**config.mk**
```make
export PLATFORM = ihp-sg13g2
export DESIGN_NAME = if_stage_flat
export DESIGN_NICKNAME = d
export VERILOG_FILES = /design/src/rtl/if_stage_if.sv /design/src/rtl/if_stage.sv /design/src/flat_wrapper.sv
export SDC_FILE = /design/constraint.sdc
export NUM_CORES = 1
export LEC_CHECK = 0
export BUFFER_PORTS_ARGS = -buffer_cell sg13g2_buf_2
export CAP_MARGIN = 20
export CORE_MARGIN = 20
export CORE_UTILIZATION = 45
export CTS_CLUSTER_DIAMETER = 30
export DETAILED_ROUTE_END_ITERATION = 10
export MAX_ROUTING_LAYER = Metal4
export PLACE_DENSITY = 0.69
export SETUP_SLACK_MARGIN = 0.1
export SYNTH_ARGS = -nofsm -noshare
export SYNTH_HDL_FRONTEND = slang
export SYNTH_SLANG_ARGS = --single-unit
```
**constraint.sdc**
```tcl
create_clock -name clk -period 1.88 [get_ports clk]
set_clock_uncertainty 0.1 [all_clocks]
set_input_delay 0.282 -clock clk [delete_from_list [all_inputs] [get_ports clk]]
set_output_delay 0.282 -clock clk [all_outputs]
set_load 0.005 [all_outputs]
```
**src/rtl/if_stage_if.sv**
```systemverilog
// Instruction-memory fetch bus between the fetch stage and instruction memory.
// The fetch stage holds the master side, which drives the request and address.
interface if_stage_if;
  logic        imem_req;
  logic [31:0] imem_addr;
  logic        imem_ack;
  logic [31:0] imem_rdata;

  modport master (output imem_req, imem_addr, input imem_ack, imem_rdata);
  modport slave  (input imem_req, imem_addr, output imem_ack, imem_rdata);
endinterface

```
**src/rtl/if_stage.sv**
```systemverilog
// Instruction fetch stage with IF/ID register.
// The stage tolerates variable-latency instruction memory and honours a single
// branch delay slot: a redirect seen in decode steers the fetch after the one
// in flight. If that redirect arrives before the in-flight fetch completes,
// it is parked in a one-deep pending slot until the fetch lands.
module if_stage (
  input  logic              clk,
  input  logic              rst,
  input  logic [1:0]        pcsource,
  input  logic [31:0]       bpc,
  input  logic [31:0]       rpc,
  input  logic [31:0]       jpc,
  input  logic              nostall,
  if_stage_if.master        imem,
  output logic [31:0]       pc,
  output logic [31:0]       dpc4,
  output logic [31:0]       inst,
  output logic              d_valid
);

  typedef enum logic {FETCH, HOLD} state_t;

  state_t      state;
  logic [31:0] buffer;
  logic        redir_pending;
  logic [31:0] redir_target;

  logic [31:0] pc4;
  logic        fc;
  logic [31:0] word;
  logic        capture;
  logic [31:0] sel_target;
  logic [31:0] next_pc;

  // Next-PC selection: a fresh redirect beats a parked one, which beats pc+4.
  always_comb begin
    pc4     = pc + 32'd4;
    fc      = (state == HOLD) || imem.imem_ack;
    word    = (state == HOLD) ? buffer : imem.imem_rdata;
    capture = nostall && d_valid && (pcsource != 2'b00);
    sel_target = pc4;
    case (pcsource)
      2'b01:   sel_target = bpc;
      2'b10:   sel_target = rpc;
      2'b11:   sel_target = jpc;
      default: sel_target = pc4;
    endcase
    if (capture)            next_pc = sel_target;
    else if (redir_pending) next_pc = redir_target;
    else                    next_pc = pc4;
  end

  // No request while the word sits in the buffer or while reset is held.
  assign imem.imem_req  = (state == FETCH) && !rst;
  assign imem.imem_addr = pc;

  // Fetch FSM, IF/ID register and redirect bookkeeping.
  always_ff @(posedge clk) begin
    if (rst) begin
      pc            <= 32'h0;
      inst          <= 32'h0;
      dpc4          <= 32'h0;
      d_valid       <= 1'b0;
      redir_pending <= 1'b0;
      redir_target  <= 32'h0;
      buffer        <= 32'h0;
      state         <= FETCH;
    end else if (nostall) begin
      if (fc) begin
        inst          <= word;
        dpc4          <= pc4;
        d_valid       <= 1'b1;
        pc            <= next_pc;
        redir_pending <= 1'b0;
        state         <= FETCH;
      end else begin
        // Decode moves on but nothing arrived: hand it a bubble.
        inst    <= 32'h0;
        d_valid <= 1'b0;
        if (capture) begin
          redir_pending <= 1'b1;
          redir_target  <= sel_target;
        end
      end
    end else if (state == FETCH && imem.imem_ack) begin
      // Decode is stalled; park the word so memory is not re-read.
      buffer <= imem.imem_rdata;
      state  <= HOLD;
    end
  end

endmodule

```
**src/flat_wrapper.sv**
```systemverilog
// flat-port wrapper written by rule: the top's interface ports become plain ports
module if_stage_flat 
  (clk, rst, pcsource, bpc, rpc, jpc, nostall, pc, dpc4, inst, d_valid, imem_imem_req, imem_imem_addr, imem_imem_ack, imem_imem_rdata);
  if_stage_if imem_i ();
  input  logic clk;
  input  logic rst;
  input  logic [1:0] pcsource;
  input  logic [31:0] bpc;
  input  logic [31:0] rpc;
  input  logic [31:0] jpc;
  input  logic nostall;
  output logic [31:0] pc;
  output logic [31:0] dpc4;
  output logic [31:0] inst;
  output logic d_valid;
  output wire logic [$bits(imem_i.imem_req)-1:0] imem_imem_req;
  output wire logic [$bits(imem_i.imem_addr)-1:0] imem_imem_addr;
  input wire logic [$bits(imem_i.imem_ack)-1:0] imem_imem_ack;
  input wire logic [$bits(imem_i.imem_rdata)-1:0] imem_imem_rdata;
  assign imem_imem_req = imem_i.imem_req;
  assign imem_imem_addr = imem_i.imem_addr;
  assign imem_i.imem_ack = imem_imem_ack;
  assign imem_i.imem_rdata = imem_imem_rdata;
  if_stage u_core (.clk(clk), .rst(rst), .pcsource(pcsource), .bpc(bpc), .rpc(rpc), .jpc(jpc), .nostall(nostall), .imem(imem_i), .pc(pc), .dpc4(dpc4), .inst(inst), .d_valid(d_valid));
endmodule
```
==> results.yml, run 1 <==
run_status:
  status: "complete, but fails checks"
  violations: "max-fanout violations"
critical_path:
  r2r_setup_slack_ps: 210
  critical_path_class: "flip-flop to flip-flop"
  arrival_ps: 1820
  cp-end-kind: "flip-flop"
  startpoint_type: "flip-flop"
  worstPathRequired_ps: 2040
  path_max_fanout: 7
detailed_routing:
  wl_metal4_um: 1480
  drt_iter0_drc: 428
  wl_metal3_um: 19300
  wl_per_cell_um: 25.85
  firstDrtPassIters: 4
  ant_nets: 0
  vias: 9518
  drc: 0
  wl_metal2_um: 22970
  via_per_inst: 5.625
  wl_um: 43750
floorplan:
  die-area_sq_mm: 0.05598
  start_util: 0.4596
  tap_cells: 0
  fp.dieW_um: 236.6
  ios: 264
  die_h_um: 236.6
  rows: 51
  core-area_sq_mm: 0.03785
cts:
  cts-root-buf: "buf_8"
  insertion_delay_ps: 370
  cts_tree: "done"
  cts_buffer_depth: 3
  htree_levels: 5
  cts_made_buffers: 49
  clkTransAtPathRegs_ps: 30
  cts_num_sinks: 163
sta:
  worst_pin_slew_ps: 363.1
  slew_viol_final: 0
  slew_headroom: 0.8552
  rsz0062_at_grt: "no"
  finalCritPeriodShare: 0.8880
  finalHoldViolCount: 0
  max_freq_ghz: 0.5990
  layout_min_cycle_time_ps: 1669
  totalNegativeSetupSlack_ps: 0
  drv_fanout: 1
  finalSetupViolCount: 0
global_route:
  first_global_vias: 9740
  grt.total_usage: 0.1401
  grt_max_degree: 17
  grt_antenna_before_repair: 0
  grt_pass1_wl_um: 65810
  overflow: 0
pwr:
  p_clk_frac: 0.389
  seqPwrFrac: 0.523
  p_sw_frac: 0.1752
  total_switching_power_uw: 1655
  powerDensity_mw_per_mm2: 408.2
  peakVddDrop_v: 0.01183
  p_comb_frac: 0.087
  p_int_uw: 7787
  leakagePower_uw: 1.055
finish:
  diodes: 0
  multiInputGateArea_sq_mm: 0.008107
  drive_above_1_share: 0.2045
  n_fill_cell: 2037
  final_nets: 1825
  area_growth_pct: 33.00
  fin_cells: 1692
  fin_area_sq_mm: 0.02314
  register_area_sq_mm: 0.007985
place:
  place.gp.congestion: 0.6981
  dp_cells: 1608
  io_buffers: 263
  dp_hpwl_um: 35540
  dpl_cell_area_sq_mm: 0.02109
run:
  drv_cap: 0
logic_synthesis:
  ys_seq_area_frac: 0.4591
  syn_area_sq_mm: 0.01739
  synth_ff_type: "dfrbpq_1"
  synth_area_per_cell_sq_um: 14.93
  ys_types: 33
  yosysWarnings: 1
  syn_inst: 1165
  synth-seq-cells: 163
hold_path:
  hold_class: "primary input to flip-flop"
final cells by class:
cell class              instances  share of cell area
clock buffers                  49             0.06501
flip-flops and latches        163              0.3451
multi-input cells             831              0.3504
inverters                      23            0.005411
tie cells                     163             0.05113
clock inverters                 3           0.0007058
repair buffers                460              0.1822
synth_stat cells (27+ instances only):
master      n  area, sq um
nor3_1     44        399.2
a22oi_1    58        629.2
dfrbpq_1  163         7985
o21ai_1   101        916.3
nand2_1   159         1154
a21oi_1    80        725.8
nor2b_1    38        344.7
buf_1     121        878.2
mux2_1     47        852.8
nor2_1    130        943.5
and2_1     29        263.1
nand3_1    27        244.9
per-stage QoR:
step | power [uW] | hold slack [ps] | setup WS (ps) | utilization
after global placement | 5743 | 186.6 | 185.7 | 0.5572
after floorplan | 5404 | 175.5 | 404.3 | -
after global routing | 9730 | 3.809 | 96.12 | 0.6113
after detailed placement | 5755 | 193.2 | 146.2 | 0.5572
final | 9443 | 27.89 | 210.6 | 0.6113
after CTS | 9478 | 12.63 | 173.5 | 0.6107
logic make-up after synthesis:
kind of cell              synth area share
other                            0.0004173
and+or+nand+nor                     0.2357
DFF                                 0.4591
AOI/OAI and AO/OA                   0.1526
muxes                              0.05560
buffers and inverters              0.07490
xor gates and xnor gates           0.02170
final timing paths:
path / start / to / depth (start not counted)
worst max-delay path: u_core.imem.imem_addr[17]$_SDFFE_PP0P_ / u_core.imem.imem_addr[24]$_SDFFE_PP0P_ / 6
worst min-delay path: imem_imem_rdata[4] / u_core.buffer[4]$_SDFFE_PP0P_ / 3
worst max register to register: u_core.imem.imem_addr[17]$_SDFFE_PP0P_ / u_core.imem.imem_addr[24]$_SDFFE_PP0P_ / 6
worst min register to register: u_core.dpc4[1]$_SDFFE_PP0P_ / u_core.dpc4[1]$_SDFFE_PP0P_ / 2
power groups by stage:
stage,logic (uW),registers (uW),clock network [uW]
finish,825,4940,3680
global route,913,4950,3870
CTS,820,4940,3720
detailed placement,776,4980,0
global placement,767,4980,0
floorplan,441,4960,0
flip-flops by register name (all words and copies together), names as in the netlist:
name,cells
u_core.d_valid,1
u_core.inst,32
u_core.buffer,32
u_core.redir_target,32
u_core.imem.imem_addr,32
u_core.dpc4,32
u_core.redir_pending,1
u_core.state,1
worst max-delay path, stage by stage (launching register included):
cell and delay (ps):
dfrbpq_1 250, nand4_1 300, nor3_1 240, buf_1 180, nand4_1 190, a221oi_1 190, a21o_1 100
cells in the final DEF, fill, tap and decap left out, types with 11 or more instances in the layout:
| cell | count |
|---|---|
| a22oi_1 | 58 |
| a21o_1 | 13 |
| nand4_1 | 16 |
| a21oi_1 | 80 |
| xnor2_1 | 16 |
| mux2_1 | 47 |
| buf_8 | 37 |
| nand2_1 | 159 |
| nor2b_1 | 38 |
| buf_16 | 16 |
| nor4_1 | 11 |
| and2_1 | 29 |
| buf_2 | 284 |
| a221oi_1 | 15 |
| buf_1 | 139 |
| nor3_1 | 43 |
| dlygate4sd3_1 | 31 |
| tiehi | 163 |
| inv_1 | 26 |
| dfrbpq_1 | 163 |
| nor2_1 | 130 |
| nand3_1 | 27 |
| o21ai_1 | 101 |
routing by layer:
| metal | part of all wire | global-route usage | vias to the layer above |
|---|---|---|---|
| Metal1 | - | - | 4995 |
| Metal2 | 0.53 | 0.2524 | 4301 |
| Metal3 | 0.44 | 0.1606 | 222 |
| Metal4 | 0.034 | 0.001804 | 0 |
| Metal5 | 0 | - | - |
timing repair:
| action | in CTS | in global routing |
|---|---|---|
| setup endpoints to repair | 0 | 2 |
| setup buffers | 0 | 1 |
| hold buffers | 31 | 0 |
| hold endpoints to repair | 31 | 0 |
| gates resized for setup | 0 | 1 |
Power figures use the tool's default switching activity.
==> run 2: changes to the inputs <==
Settings changed: ABC_AREA set to 1, CORE_UTILIZATION 45 to 54, PLACE_DENSITY 0.69 to 0.83.
==> results.yml, run 2 <==
run_status:
  status: "complete, but fails checks"
  violations: "max-fanout violations"
pwr:
  peakVddDrop_v: 0.02296
  p_clk_frac: 0.383
  p_int_uw: 7846
  powerDensity_mw_per_mm2: 447.1
  seqPwrFrac: 0.526
  p_comb_frac: 0.091
  total_switching_power_uw: 1744
  p_sw_frac: 0.1818
  leakagePower_uw: 0.5897
finish:
  mostFrequentLayoutCells: "buf_2 (276), a21oi_1 (186), tiehi (163)"
  final_nets: 1703
  diodes: 0
  area_growth_pct: 37.98
  final_common_cell: "buf_2"
  drive_above_1_share: 0.2268
  fin_area_sq_mm: 0.02145
cts:
  cts_num_sinks: 163
  cts-root-buf: "buf_8"
  cts_made_buffers: 49
  clkTransAtPathRegs_ps: 30
  cts_tree: "done"
  insertion_delay_ps: 370
  cts_buffer_depth: 3
  htree_levels: 5
sta:
  slew_viol_final: 0
  layout_min_cycle_time_ps: 1733
  finalHoldViolCount: 0
  finalSetupViolCount: 0
  finalCritPeriodShare: 0.9218
  rsz0062_at_grt: "no"
  drv_fanout: 1
  totalNegativeSetupSlack_ps: 0
  worst_pin_slew_ps: 336.3
  max_freq_ghz: 0.5770
  slew_headroom: 0.8659
detailed_routing:
  wl_um: 42990
  via_per_inst: 5.826
  drt_iter0_drc: 702
  wl_per_cell_um: 27.38
  ant_nets: 0
  vias: 9147
  drc: 0
  firstDrtPassIters: 5
logic_synthesis:
  yosysMostFrequentCell: "a21oi_1"
  synthTopCellsByCount: "a21oi_1 (187), dfrbpq_1 (163), o21ai_1 (149)"
  synth.area.top_cells: "dfrbpq_1 (51%), a21oi_1 (11%), o21ai_1 (8.7%)"
  syn_inst: 1028
  synth_top_cell_by_area: "dfrbpq_1"
  synth_area_per_cell_sq_um: 15.12
  syn_area_sq_mm: 0.01554
  ys_types: 30
  synth-seq-cells: 163
  ys_seq_area_frac: 0.5137
  yosysWarnings: 1
  synth_top_area_share: 0.5137
  synth_ff_type: "dfrbpq_1"
floorplan:
  tap_cells: 0
  ios: 264
  die_h_um: 209.7
  die-area_sq_mm: 0.04396
  fp.dieW_um: 209.7
  start_util: 0.5516
  rows: 44
  core-area_sq_mm: 0.02818
global_route:
  grt.total_usage: 0.1757
  first_global_vias: 8977
  grt_antenna_before_repair: 0
  grt_max_degree: 17
  grt_pass1_wl_um: 64220
  overflow: 0
critical_path:
  path_max_fanout: 7
  path_buf_inv: 2
  arrival_ps: 1880
  startpoint_type: "flip-flop"
  crit_chain: "nand2_2 > nor2_1 > nand4_1 > buf_4 > nor4_2 > buf_1 > nand4_1 > nand3_1 > a21oi_1 > nor2_1 > nor2b_1"
  cp_slowest_cell: "dfrbpq_1"
  critical_path_class: "flip-flop to flip-flop"
  max_stage_delay_ps: 240
  reg2reg_to: "u_core.imem.imem_addr[29]$_SDFFE_PP0P_"
  path_delay_family: "simple AND/OR/NAND/NOR gates"
  cp-end-kind: "flip-flop"
  rr_worst_depth: 11
  worstPathRequired_ps: 2030
  startpoint: "u_core.imem.imem_addr[8]$_SDFFE_PP0P_"
  r2r-start: "u_core.imem.imem_addr[8]$_SDFFE_PP0P_"
  r2r_setup_slack_ps: 150
hold_path:
  hold_class: "primary input to flip-flop"
  min_to: "u_core.inst[30]$_SDFFE_PP0P_"
  min_from: "imem_imem_rdata[30]"
  hold_depth: 3
place:
  io_buffers: 263
  place.gp.congestion: 0.7926
  dpl_cell_area_sq_mm: 0.01924
  dp_hpwl_um: 32710
run:
  drv_cap: 0
[run 2: cells by family (layout without fill, tap and decap cells)]
kind of cell	Yosys count	count (layout)	synth area share
AO/OA/AOI/OAI	400	400	0.2515
AND/OR/NAND/NOR	251	251	0.1345
buffers and inverters	197	577	0.08486
flip-flops	163	163	0.5137
XOR/XNOR	16	16	0.01494
other	1	163	0.0004669
[run 2: area by class of cell]
cell class,instances,area [sq um]
inverter,83,460.9
fill,1152,6733
sequential,163,7998
clock buffer,49,1504
timing repair buffer,442,4026
tie,163,1183
multi-input combinational,667,6260
clock inverter,3,16.33
[run 2: through the flow]
step           setup WS, ps  power (uW)  instances  hold WS [ps]  utilization
2_1_floorplan         388.3        5462       1190         166.6            -
3_3_place_gp          150.0        5846       1468         175.4       0.6828
3_5_place_dp          96.19        5872       1468         179.9       0.6828
4_1_cts               103.1        9553       1551         3.753       0.7548
5_1_grt               41.08        9858       1570         1.559       0.7611
6_report              147.0        9590       1570         23.89       0.7611
[run 2: routing by layer]
layer / vias to the layer above / GRT usage / wire length (um)
Metal3: 378 / 0.2007 / 19380
Metal1: 4571 / - / -
Metal2: 4198 / 0.3150 / 21420
Metal4: 0 / 0.003918 / 2186
Metal5: - / - / 0
[run 2: worst max path at each step]
stage,endpoint,slack (ps),cells past startpoint
after global routing,u_core.dpc4[26]$_SDFFE_PP0P_,40,12
after floorplan,u_core.imem.imem_addr[15]$_SDFFE_PP0P_,390,13
after CTS,u_core.imem.imem_addr[31]$_SDFFE_PP0P_,100,13
after detailed placement,u_core.dpc4[31]$_SDFFE_PP0P_,100,11
after global placement,u_core.dpc4[31]$_SDFFE_PP0P_,150,10
final,u_core.imem.imem_addr[29]$_SDFFE_PP0P_,150,11
[run 2: power groups by stage]
stage / sequential (uW) / clock (uW) / combinational [uW]
2_1_floorplan: 5050 / 0 / 416
3_3_place_gp: 5070 / 0 / 777
3_5_place_dp: 5080 / 0 / 797
4_1_cts: 5040 / 3670 / 843
5_1_grt: 5060 / 3840 / 962
6_report: 5040 / 3670 / 875
[run 2: worst min-delay path, cell delays in order]
cell,delay [ps]
buf_2,60
nand2_1,40
a21oi_1,60
[run 2: repair_timing]
action	CTS	global route
hold endpoints to repair	32	0
gates resized for setup	1	11
pin swaps	2	9
hold buffers	29	0
setup endpoints to repair	5	19
setup buffers	2	19
